Note: the PDK is modified. The flow below ran on IHP SG13G2 with a modified .lib file, in which the cells' delays, pin capacitances and power were randomly rescaled. The results are therefore not those of the original IHP SG13G2. The other PDK files (.lef, .gds, wire RC) are unchanged.

File: src/rtl/byte_cmp8.sv
// Combinational 8-bit magnitude comparator; exactly one of lt/eq/gt is high.
module byte_cmp8 (
  input  logic [7:0] a,
  input  logic [7:0] b,
  output logic       lt,
  output logic       eq,
  output logic       gt
);

  // Equality from XNOR of every bit pair, not from a bitwise AND of operands.
  assign eq = &(a ~^ b);
  assign lt = (a < b);
  assign gt = ~eq & ~lt;

endmodule

File: config.mk
export PLATFORM = ihp-sg13g2
export DESIGN_NAME = byte_cmp8
export DESIGN_NICKNAME = d
export VERILOG_FILES = /design/src/rtl/byte_cmp8.sv
export SDC_FILE = /design/constraint.sdc
export NUM_CORES = 1
export LEC_CHECK = 0
export ABC_AREA = 1
export BUFFER_PORTS_ARGS = -buffer_cell sg13g2_buf_2
export CAP_MARGIN = 20
export CORE_AREA = 18 18 81 84
export DETAILED_ROUTE_END_ITERATION = 6
export DIE_AREA = 0 0 99 102
export LIB_FILES = /design/modified/sg13g2_stdcell_typ_1p20V_25C.lib
export PLACE_DENSITY = 0.3
export SYNTH_ARGS = -nofsm -noshare
export SYNTH_HDL_FRONTEND = slang
export SYNTH_SLANG_ARGS = --single-unit
File: constraint.sdc
create_clock -name vclk -period 0.8
set_input_delay 0.04 -clock vclk [all_inputs]
set_output_delay 0.04 -clock vclk [all_outputs]
set_load 0.005 [all_outputs]
File: ihp-sg13g2_excerpts/config.mk
# From ihp-sg13g2/config.mk (excerpt)
# The design's config.mk overrides what is set with ?=.
export DONT_USE_CELLS += \
sg13g2_lgcp_1 \
sg13g2_sighold \
sg13g2_slgcp_1 \
sg13g2_dfrbp_2
export MIN_ROUTING_LAYER    ?= Metal2
export MAX_ROUTING_LAYER    ?= Metal5
File: ihp-sg13g2_excerpts/tech.lef
# From ihp-sg13g2/lef/sg13g2_tech.lef (excerpt)
LAYER Metal2
  TYPE ROUTING ;
  DIRECTION VERTICAL ;
  PITCH 0.48 ;
  WIDTH 0.20 ;
END Metal2
LAYER Metal3
  TYPE ROUTING ;
  DIRECTION HORIZONTAL ;
  PITCH 0.42 ;
  WIDTH 0.20 ;
END Metal3
LAYER Metal4
  TYPE ROUTING ;
  DIRECTION VERTICAL ;
  PITCH 0.48 ;
  WIDTH 0.20 ;
END Metal4
LAYER Metal5
  TYPE ROUTING ;
  DIRECTION HORIZONTAL ;
  PITCH 0.42 ;
  WIDTH 0.20 ;
END Metal5
# From ihp-sg13g2/lef/sg13g2_stdcell.lef (excerpt)
SITE CoreSite
  CLASS CORE ;
  SIZE 0.48 BY 3.78 ;
END CoreSite
File: ihp-sg13g2_excerpts/setRC.tcl
# From ihp-sg13g2/setRC.tcl (excerpt)
# kohm/um and pF/um, for estimates until the routed wires are extracted.
set_layer_rc -layer Metal2 -resistance 2.53519E-03 -capacitance 1.69121E-04
set_layer_rc -layer Metal3 -resistance 1.54329E-03 -capacitance 1.82832E-04
set_layer_rc -layer Metal4 -resistance 6.31424E-04 -capacitance 1.66454E-04
set_layer_rc -layer Metal5 -resistance 6.84051E-04 -capacitance 8.57431E-05
set_wire_rc -signal -resistance 2.07259E-03 -capacitance 1.73072E-04
set_wire_rc -clock -resistance 2.48603E-03 -capacitance 1.44812E-04
File: ihp-sg13g2_excerpts/modified/cells.lib
/* Modified .lib (not the original IHP SG13G2 values) */
/* An excerpt, not the whole library; the values are the modified ones that the flow read. It holds,
   for a selection of cell families, the type with the most total area after synthesis (run 1). Some
   cells of the worst setup path after layout (run 1) are included. Some of that path's arcs have
   their delay table, with only the index points near the path's slews and loads. The other tables
   are samples, cut to their first index points. Everything else is left out. */
/* /design/modified/sg13g2_stdcell_typ_1p20V_25C.lib (modified) */
library (sg13g2_stdcell_typ_1p20V_25C) {
  delay_model : table_lookup;
  capacitive_load_unit (1,pf);
  leakage_power_unit : "1pW";
  time_unit : "1ns";
  voltage_unit : "1V";
  nom_voltage : 1.2;
  power_lut_template (POWER_7x7ds1) {
    variable_1 : input_transition_time;
    variable_2 : total_output_net_capacitance;
  }
  lu_table_template (TIMING_DELAY_7x7ds1) {
    variable_1 : input_net_transition;
    variable_2 : total_output_net_capacitance;
  }
  cell (sg13g2_and2_1) {
    area : 9.072;
    cell_leakage_power : 261.459;
    pin (X) {
      direction : "output";
      function : "(A*B)";
      timing () {
        related_pin : "A";
        timing_sense : positive_unate;
        timing_type : combinational;
        cell_rise (TIMING_DELAY_7x7ds1) {
          index_1 ("0.0186, 0.0966");
          index_2 ("0.001, 0.0234");
          values ( \
            "0.053701, 0.109416", \
            "0.0797746, 0.136278" \
          );
        }
      }
    }
    pin (A) {
      direction : "input";
      capacitance : 0.00264426;
    }
    pin (B) {
      direction : "input";
      capacitance : 0.00263756;
    }
  }
  cell (sg13g2_buf_2) {
    area : 9.072;
    pin (X) {
      direction : "output";
      function : "A";
      timing () {
        related_pin : "A";
        timing_sense : positive_unate;
        timing_type : combinational;
        cell_rise (TIMING_DELAY_7x7ds1) {
          index_1 ("0.0186, 0.0966");
          index_2 ("0.001, 0.0468");
          values ( \
            "0.0521435, 0.117368", \
            "0.0869628, 0.153192" \
          );
        }
      }
    }
    pin (A) {
      direction : "input";
      capacitance : 0.00269784;
    }
  }
  cell (sg13g2_inv_1) {
    area : 5.4432;
    cell_leakage_power : 117.816;
    pin (Y) {
      direction : "output";
      function : "!(A)";
      timing () {
        related_pin : "A";
        timing_sense : negative_unate;
        timing_type : combinational;
        cell_fall (TIMING_DELAY_7x7ds1) {
          index_1 ("0.0186, 0.0966");
          index_2 ("0.001, 0.0234");
          values ( \
            "0.0218722, 0.079363", \
            "0.0436526, 0.129635" \
          );
        }
      }
      internal_power () {
        related_pin : "A";
        rise_power (POWER_7x7ds1) {
          index_1 ("0.0186, 0.0966, 0.174");
          index_2 ("0.001, 0.0234");
          values ( \
            "0.000941389, 0.00121057", \
            "0.00094111, 0.00106073", \
            "0.00105487, 0.00102619" \
          );
        }
      }
    }
    pin (A) {
      direction : "input";
      capacitance : 0.00332624;
    }
  }
  cell (sg13g2_nand2_1) {
    area : 7.2576;
    cell_leakage_power : 161.679;
    pin (Y) {
      direction : "output";
      function : "!(A*B)";
      internal_power () {
        related_pin : "B";
        rise_power (POWER_7x7ds1) {
          index_1 ("0.0186, 0.0966, 0.174");
          index_2 ("0.001, 0.0234");
          values ( \
            "0.00143861, 0.00154742", \
            "0.00132611, 0.00144703", \
            "0.0014119, 0.00140155" \
          );
        }
      }
    }
    pin (A) {
      direction : "input";
      capacitance : 0.00369399;
    }
    pin (B) {
      direction : "input";
      capacitance : 0.00381199;
    }
  }
  cell (sg13g2_nand2_2) {
    area : 10.8864;
    pin (Y) {
      direction : "output";
      function : "!(A*B)";
      timing () {
        related_pin : "A";
        timing_sense : negative_unate;
        timing_type : combinational;
        cell_rise (TIMING_DELAY_7x7ds1) {
          index_1 ("0.0186, 0.0966, 0.174");
          index_2 ("0.001, 0.0468");
          values ( \
            "0.0190137, 0.0806246", \
            "0.0362439, 0.120297", \
            "0.0445691, 0.151556" \
          );
        }
      }
    }
    pin (A) {
      direction : "input";
      capacitance : 0.00715727;
    }
    pin (B) {
      direction : "input";
      capacitance : 0.00731281;
    }
  }
  cell (sg13g2_nor2_1) {
    area : 7.2576;
    cell_leakage_power : 143.458;
    pin (Y) {
      direction : "output";
      function : "!(A+B)";
      timing () {
        related_pin : "A";
        timing_sense : negative_unate;
        timing_type : combinational;
        cell_rise (TIMING_DELAY_7x7ds1) {
          index_1 ("0.0186, 0.0966");
          index_2 ("0.001, 0.0234, 0.039");
          values ( \
            "0.0432063, 0.178105, 0.270577", \
            "0.0675789, 0.210161, 0.302945" \
          );
        }
      }
    }
    pin (A) {
      direction : "input";
      capacitance : 0.00453061;
    }
    pin (B) {
      direction : "input";
      capacitance : 0.0043494;
    }
  }
  cell (sg13g2_o21ai_1) {
    area : 9.072;
    cell_leakage_power : 262.145;
    pin (Y) {
      direction : "output";
      function : "!((A1+A2)*B1)";
      timing () {
        related_pin : "A2";
        timing_sense : negative_unate;
        timing_type : combinational;
        cell_rise (TIMING_DELAY_7x7ds1) {
          index_1 ("0.0186, 0.0966");
          index_2 ("0.001, 0.0234");
          values ( \
            "0.0421083, 0.155782", \
            "0.0632861, 0.181434" \
          );
        }
      }
      internal_power () {
        related_pin : "B1";
        rise_power (POWER_7x7ds1) {
          index_1 ("0.0186, 0.0966");
          index_2 ("0.001, 0.0234, 0.039");
          values ( \
            "0.00139817, 0.00182217, 0.00181587", \
            "0.00127155, 0.00162731, 0.00165948" \
          );
        }
      }
    }
    pin (A1) {
      direction : "input";
      capacitance : 0.00465274;
    }
    pin (A2) {
      direction : "input";
      capacitance : 0.00461003;
    }
    pin (B1) {
      direction : "input";
      capacitance : 0.00442929;
    }
  }
  cell (sg13g2_or2_1) {
    area : 9.072;
    cell_leakage_power : 242.428;
    pin (X) {
      direction : "output";
      function : "(A+B)";
      timing () {
        related_pin : "A";
        timing_sense : positive_unate;
        timing_type : combinational;
        cell_fall (TIMING_DELAY_7x7ds1) {
          index_1 ("0.0186, 0.0966");
          index_2 ("0.001, 0.0234");
          values ( \
            "0.0704735, 0.119606", \
            "0.0927869, 0.142544" \
          );
        }
      }
    }
    pin (A) {
      direction : "input";
      capacitance : 0.00311063;
    }
    pin (B) {
      direction : "input";
      capacitance : 0.00289437;
    }
  }
}
# results with the modified .lib
Use of the excerpt's cells after synthesis (run 1)
Instances and area
  nand2_1: count 13, area of all instances 94.3 µm²
  o21ai_1: count 5, area of all instances 45.4 µm²
  nand2_2: count 4, area of all instances 43.5 µm²
  inv_1: count 6, area of all instances 32.7 µm²
  and2_1: count 3, area of all instances 27.2 µm²
  nor2_1: count 3, area of all instances 21.8 µm²
  or2_1: count 1, area of all instances 9.1 µm²
  types not in the excerpt (7): count 13, area of all instances 117.9 µm²
  total: count 48, area of all instances 391.9 µm²

Cell delays on the worst setup path of the routed design (run 1)
With extracted wires. A load is pins plus wire; the timer also models wire resistance, so a delay can differ from the table's value at that load.
Start of the path
  path type: input to output
  input arrival: 0.0400 ns
Arc by arc
  buf_2: arc A->X, edge in and out rise->rise, input wire delay 0.0000 ns, input slew 0.0001 ns, load capacitance 0.0089 pF, arc delay 0.0551 ns
  inv_1: arc A->Y, edge in and out rise->fall, input wire delay 0.0001 ns, input slew 0.0266 ns, load capacitance 0.0077 pF, arc delay 0.0421 ns
  nand2_2: arc A->Y, edge in and out fall->rise, input wire delay 0.0001 ns, input slew 0.0334 ns, load capacitance 0.0095 pF, arc delay 0.0345 ns
  nand2_2: arc B->Y, edge in and out rise->fall, input wire delay 0.0001 ns, input slew 0.0309 ns, load capacitance 0.0082 pF, arc delay 0.0496 ns
  or2_1: arc A->X, edge in and out fall->fall, input wire delay 0.0001 ns, input slew 0.0368 ns, load capacitance 0.0094 pF, arc delay 0.0941 ns
  o21ai_1: arc A2->Y, edge in and out fall->rise, input wire delay 0.0001 ns, input slew 0.0344 ns, load capacitance 0.0056 pF, arc delay 0.0700 ns
  nand2_1: arc A->Y, edge in and out rise->fall, input wire delay 0.0001 ns, input slew 0.0654 ns, load capacitance 0.0044 pF, arc delay 0.0556 ns
  nand2_1: arc A->Y, edge in and out fall->rise, input wire delay 0.0000 ns, input slew 0.0412 ns, load capacitance 0.0075 pF, arc delay 0.0456 ns
  and2_1: arc A->X, edge in and out rise->rise, input wire delay 0.0001 ns, input slew 0.0397 ns, load capacitance 0.0047 pF, arc delay 0.0700 ns
  buf_2: arc A->X, edge in and out rise->rise, input wire delay 0.0000 ns, input slew 0.0265 ns, load capacitance 0.0088 pF, arc delay 0.0667 ns
At the end point
  data arrival time: 0.6242 ns
  required time: 0.7600 ns
  slack: 0.1358 ns

# results with the modified .lib
==> flow_metrics.env, run 1 <==
export IMPL_status="complete, no violations"
export IMPL_cap_violations=0
export IMPL_yosysMostFrequentCell="nand2_1"
export IMPL_tns_ns=0
export IMPL_start_util=0.0977
export IMPL_p_seq_frac=0
export IMPL_crit_type="in2out"
export IMPL_antenna_cells=0
export IMPL_fmaxAchievable_mhz=1510
export IMPL_nClkBuffers=0
export IMPL_final_cell_count_no_fill=67
export IMPL_synth_top_area_frac=0.241
export IMPL_path_max_fanout=2
export IMPL_power_per_cell_area_mw_per_mm2=188
export IMPL_placementRows=17
export IMPL_die_h_um=102
export IMPL_period_share=0.830
export IMPL_avgSynthCellArea_um2=8.16
export IMPL_hold_violations=0
export IMPL_design_seq_count=0
export IMPL_rsz0062_at_grt="no"
export IMPL_dr_pass1_iters=4
export IMPL_dieArea_mm2=0.0101
export IMPL_wl_per_cell_um=15.0
export IMPL_critPathMaxStageDelay_ns=0.09
export IMPL_min_period_ns=0.664
export IMPL_grt_use_total=0.0138
export IMPL_gp_congestion=0.478
export IMPL_yosysTopAreaCell="nand2_1"
export IMPL_multi_input_area_um2=308
export IMPL_ir_worst_vdd_mv=0.658
export IMPL_synth_area_um2=392
export IMPL_first_global_vias=342
export IMPL_dp_slack_ns=0.121
export IMPL_core_area_mm2=0.00401
export IMPL_busiest_layer="Metal2"
export IMPL_final_layout_size_suffix_gt1_frac=0.463
export IMPL_cts_resized=0
export IMPL_die_w_um=99
export IMPL_drv_fanout=0
export IMPL_cellInternalPower_w=0.0000469
export IMPL_grt_pass1_wl_um=1640
export IMPL_hold_path_class="in2out"
export IMPL_use_metal4=0
export IMPL_synthCells=48
export IMPL_ant_nets=0
export IMPL_nNetsFinal=85
export IMPL_arrival_ns=0.62
export IMPL_holdPathEnd="eq"
export IMPL_fillCellCount=332
export IMPL_crit_chain="buf_2 -> inv_1 -> nand2_2 -> nand2_2 -> or2_1 -> o21ai_1 -> nand2_1 -> nand2_1 -> and2_1 -> buf_2"
export IMPL_cts_hold_buf=0
export IMPL_drt_iter0_drc=8
export IMPL_num_tap_cells=0
export IMPL_crit_path_end_kind="output pin"
export IMPL_yosys_warnings=0
export IMPL_drv_slew=0
export IMPL_routed_wl_um=1010
export IMPL_cp_start_kind="input port"
export IMPL_cp_slowest_cell="or2_1"
export IMPL_worst_slew_margin_rel=0.953
export IMPL_cts_setup_buffers=0
export IMPL_antenna_found_initial=0
export IMPL_grt_start_max_net_pins=4
export IMPL_min_path_cells=7
export IMPL_seq_area_um2=0
export IMPL_stdcell_area_um2=564
export IMPL_syn_nets=64
export IMPL_io_buffers=19
export IMPL_synth_cell_type_count=14
export IMPL_placed_cell_area_um2=564
export IMPL_io_pin_count=19
export IMPL_worst_pin_slew_ns=0.119
export IMPL_setup_viol=0
export IMPL_comb_power_w=0.000106
export IMPL_dp_hpwl_um=979
export IMPL_drc=0
export IMPL_viasPerCell=4.19
export IMPL_setup_slack_ns=0.136
export IMPL_yosys_top_cells_count="nand2_1, inv_1, o21ai_1, inv_2, nand2_2"
export IMPL_hp_start="b[0]"
export IMPL_grtUsagemetal3=0.0249
export IMPL_grtUsagemetal2=0.0306
export IMPL_dp_cells=67
export IMPL_yosys_top_cells_area="nand2_1, o21ai_1, nand2_2"
export IMPL_vias=281
export IMPL_seq_power_w=0
export IMPL_yosysSeqAreaShare=0
export IMPL_grt_remaining_overflow=0
export IMPL_p_comb_frac=0.997
export IMPL_top_power_group="combinational logic"
export IMPL_switchingPower_w=0.0000586
export IMPL_cp_required_ns=0.76
export IMPL_swShare=0.553
export IMPL_p_leak_nw=330
export IMPL_synthToLayoutAreaGrowth_pct=44.0
==> area by class of cell <==
cell class,count,share of cell area
multi-input combinational,36,0.547
timing repair buffer,19,0.305
inverter,12,0.148
==> worst max path at each step <==
stage               from  endpoint  slack, ns  depth (start not counted)
floorplan           b[4]        gt       0.31                          9
global placement    a[1]        gt       0.12                          8
detailed placement  b[2]        gt       0.12                         10
CTS                 b[2]        gt       0.12                         10
global route        a[1]        gt       0.05                          8
finish              b[2]        gt       0.14                         10
==> power by group through the flow <==
stage,logic [W],clock network [W],registers [W]
global placement,0.000108,0,0
CTS,0.000108,0,0
detailed placement,0.000108,0,0
global route,0.000121,0,0
floorplan,0.0000555,0,0
==> layout by cell type (no fill, tap or decap), types with 2 or more instances in the layout <==
cell type / n
buf_2: 19
nand2_1: 13
inv_1: 6
o21ai_1: 5
nand2_2: 4
inv_2: 4
nor2_1: 3
and2_1: 3
nand2b_1: 3
inv_4: 2
==> through the flow <==
step                      utilization  total power (W)  hold WS [ns]
final                           0.141         0.000106         0.432
after global routing            0.141         0.000121         0.485
after CTS                       0.141         0.000108         0.442
after detailed placement        0.141         0.000108         0.441
after global placement          0.141         0.000108         0.441
after floorplan                     -        0.0000555         0.271
==> worst max-delay path, delay by kind of cell <==
family / cells / cell delay (ns)
and+or+nand+nor: 6 / 0.35
buffers and inverters: 3 / 0.17
AOI/OAI and AO/OA: 1 / 0.07
==> per-layer routing <==
metal / wire [µm] / part of all wire
Metal2: 509 / 0.51
Metal3: 491 / 0.49
Metal4: 5 / 0.0050
Metal5: 0 / 0
==> kinds of logic (layout without fill, tap and decap cells) <==
| family | count (synthesis) | in the layout | share of synthesized area |
|---|---|---|---|
| compound gates | 5 | 5 | 0.116 |
| simple gates | 31 | 31 | 0.671 |
| buf+inv | 12 | 31 | 0.213 |
No activity file was read; power rests on OpenSTA's default activity.
==> inputs of run 2 (changes only) <==
--- a/config.mk
+++ b/config.mk
@@ -5,7 +5,7 @@
 export SDC_FILE = /design/constraint.sdc
 export NUM_CORES = 1
 export LEC_CHECK = 0
-export ABC_AREA = 1
+export ABC_AREA = 0
 export BUFFER_PORTS_ARGS = -buffer_cell sg13g2_buf_2
 export CAP_MARGIN = 20
 export CORE_AREA = 18 18 81 84
# results with the modified .lib
==> run 2 against run 1 <==
Effect of this change: routed wire length grew 19%; non-clock buffer count grew 16; the run now ends with negative setup slack unresolved; global-route usage grew 0.32 points; power grew 47%; combinational power grew 47%; hold slack gained 0.0021 ns; synthesized area shrank 8.8%; sequential share of layout area is the same; first-iteration DRC count shrank 50%; critical endpoint unchanged; sequential cell count is the same.
==> flow_metrics.env, run 2 <==
export IMPL_yosys_top_cells_area="xnor2_1, nor2b_1, nand2b_1"
export IMPL_seq_area_um2=0
export IMPL_p_total_w=0.000156
export IMPL_cap_violations=0
export IMPL_drv_slew=0
export IMPL_comb_power_w=0.000156
export IMPL_num_tap_cells=0
export IMPL_io_buffers=19
export IMPL_cp_start_kind="input port"
export IMPL_synth_cell_type_count=11
export IMPL_dr_pass1_iters=4
export IMPL_die_w_um=99
export IMPL_rsz0062_at_grt="yes"
export IMPL_swShare=0.376
export IMPL_placementRows=17
export IMPL_p_comb_frac=0.998
export IMPL_antenna_found_initial=0
export IMPL_layout_common_cells="buf_2, buf_1, xnor2_1"
export IMPL_dp_hpwl_um=1100
export IMPL_first_global_vias=372
export IMPL_fmaxAchievable_mhz=1060
export IMPL_crit_path_end_kind="output pin"
export IMPL_crit_chain="buf_8 -> nand2b_1 -> a221oi_1 -> nor2_1 -> a221oi_1 -> a21oi_1 -> buf_2"
export IMPL_vias=316
export IMPL_drt_iter0_drc=4
export IMPL_grt_start_max_net_pins=4
export IMPL_routed_wl_um=1200
export IMPL_synthToLayoutAreaGrowth_pct=128
export IMPL_grt_use_total=0.0170
export IMPL_fillCellCount=301
export IMPL_ant_nets=0
export IMPL_setup_viol=2
export IMPL_cellInternalPower_w=0.0000970
export IMPL_placed_cell_area_um2=640
export IMPL_nNetsFinal=88
export IMPL_yosys_top_cells_count="xnor2_1, nor2_1, nor2b_1, nand2b_1, inv_1"
export IMPL_antenna_cells=0
export IMPL_design_seq_count=0
export IMPL_nClkBuffers=0
export IMPL_io_pin_count=19
export IMPL_cp_required_ns=0.76
export IMPL_switchingPower_w=0.0000586
export IMPL_start_util=0.0891
export IMPL_path_max_fanout=3
export IMPL_seq_power_w=0
export IMPL_cpMostUsedCell="a221oi_1"
export IMPL_period_share=1.18
export IMPL_top_power_group="combinational logic"
export IMPL_gp_congestion=0.490
export IMPL_failed_checks="negative setup slack"
export IMPL_ir_worst_vdd_mv=1.10
export IMPL_crit_buf_inv=2
export IMPL_final_core_util=0.204
export IMPL_wl_metal2_um=633
export IMPL_final_layout_size_suffix_gt1_frac=0.343
export IMPL_worst_slew_margin_rel=0.916
export IMPL_yosys_warnings=0
export IMPL_power_per_cell_area_mw_per_mm2=191
export IMPL_die_h_um=102
export IMPL_yosysTopAreaCell="xnor2_1"
export IMPL_tns_ns=-0.241
export IMPL_grt_remaining_overflow=0
export IMPL_crit_type="in2out"
export IMPL_hold_violations=0
export IMPL_layout_commonest_cell="buf_2"
export IMPL_cp_top_family="compound AO/OA/AOI/OAI gates"
export IMPL_synthCells=35
export IMPL_p_leak_nw=316
export IMPL_yosysSeqAreaShare=0
export IMPL_synth_top_area_frac=0.325
export IMPL_min_period_ns=0.945
export IMPL_p_seq_frac=0
export IMPL_avgSynthCellArea_um2=10.2
export IMPL_syn_nets=51
export IMPL_yosysMostFrequentCell="xnor2_1"
export IMPL_critPathMaxStageDelay_ns=0.22
export IMPL_multi_input_area_um2=345
export IMPL_wl_per_cell_um=17.1
export IMPL_cp_slowest_cell="a221oi_1"
export IMPL_dieArea_mm2=0.0101
export IMPL_viasPerCell=4.51
export IMPL_drc=0
export IMPL_synth_area_um2=357
export IMPL_routed_wl_metal4_um=0
export IMPL_stdcell_area_um2=816
export IMPL_hold_path_class="in2out"
export IMPL_grt_pass1_wl_um=2030
export IMPL_status="finished with violations"
export IMPL_arrival_ns=0.91
export IMPL_core_area_mm2=0.00401
export IMPL_worst_pin_slew_ns=0.211
export IMPL_setup_slack_ns=-0.145
export IMPL_drv_fanout=0
export IMPL_wl_metal3_um=563
-- run 2: cell types whose count changed in the layout (fill, tap and decap cells not counted), sizes merged, moves of 2 or more --
cell / change
a21oi: +2
a221oi: +2
and2: -3
buf: +16
inv: -9
nand2: -17
nand4: +2
nor2b: +5
o21ai: -3
xnor2: +8
-- run 2: power by group through the flow --
stage / clock network, W / registers, W / logic, W
after global routing: 0 / 0 / 0.000174
after CTS: 0 / 0 / 0.000130
after global placement: 0 / 0 / 0.000117
after detailed placement: 0 / 0 / 0.000117
after floorplan: 0 / 0 / 0.0000448
-- run 2: stage by stage --
stage | hold slack, ns | setup slack, ns | instances
floorplan | 0.203 | 0.0330 | 35
global placement | 0.421 | -0.182 | 69
detailed placement | 0.424 | -0.183 | 69
CTS | 0.428 | -0.178 | 70
global route | 0.494 | -0.295 | 70
finish | 0.434 | -0.145 | 70
-- run 2: repair_timing --
action                     in CTS  in global routing
gates resized for setup         3                 11
pin swaps                       1                  5
setup buffers                   1                  1
hold buffers                    0                  0
setup endpoints to repair       2                  3
gates cloned                    0                  0
-- run 2: worst paths after layout --
check	from	end	slack, ns	depth (start not counted)
min	a[7]	lt	0.43	5
max	a[1]	gt	-0.15	7
-- run 2: cell type report --
| type | instances | share of cell area |
|---|---|---|
| Timing Repair Buffer | 35 | 0.558 |
| Multi-Input combinational cell | 32 | 0.422 |
| Inverter | 3 | 0.0200 |
-- run 2: kinds of logic (layout without fill, tap and decap cells) --
family                    after synthesis  after routing  share of synthesized area
AOI/OAI and AO/OA                       7              7                      0.213
xor gates and xnor gates                8              8                      0.325
and+or+nand+nor                        17             17                      0.416
buffers and inverters                   3             38                     0.0457
-- run 2: layer usage --
layer,vias to the layer above,GRT usage,part of all wire
Metal4,0,0,0
Metal2,128,0.0414,0.53
Metal3,0,0.0279,0.47
Metal5,-,0,0
Metal1,188,-,-
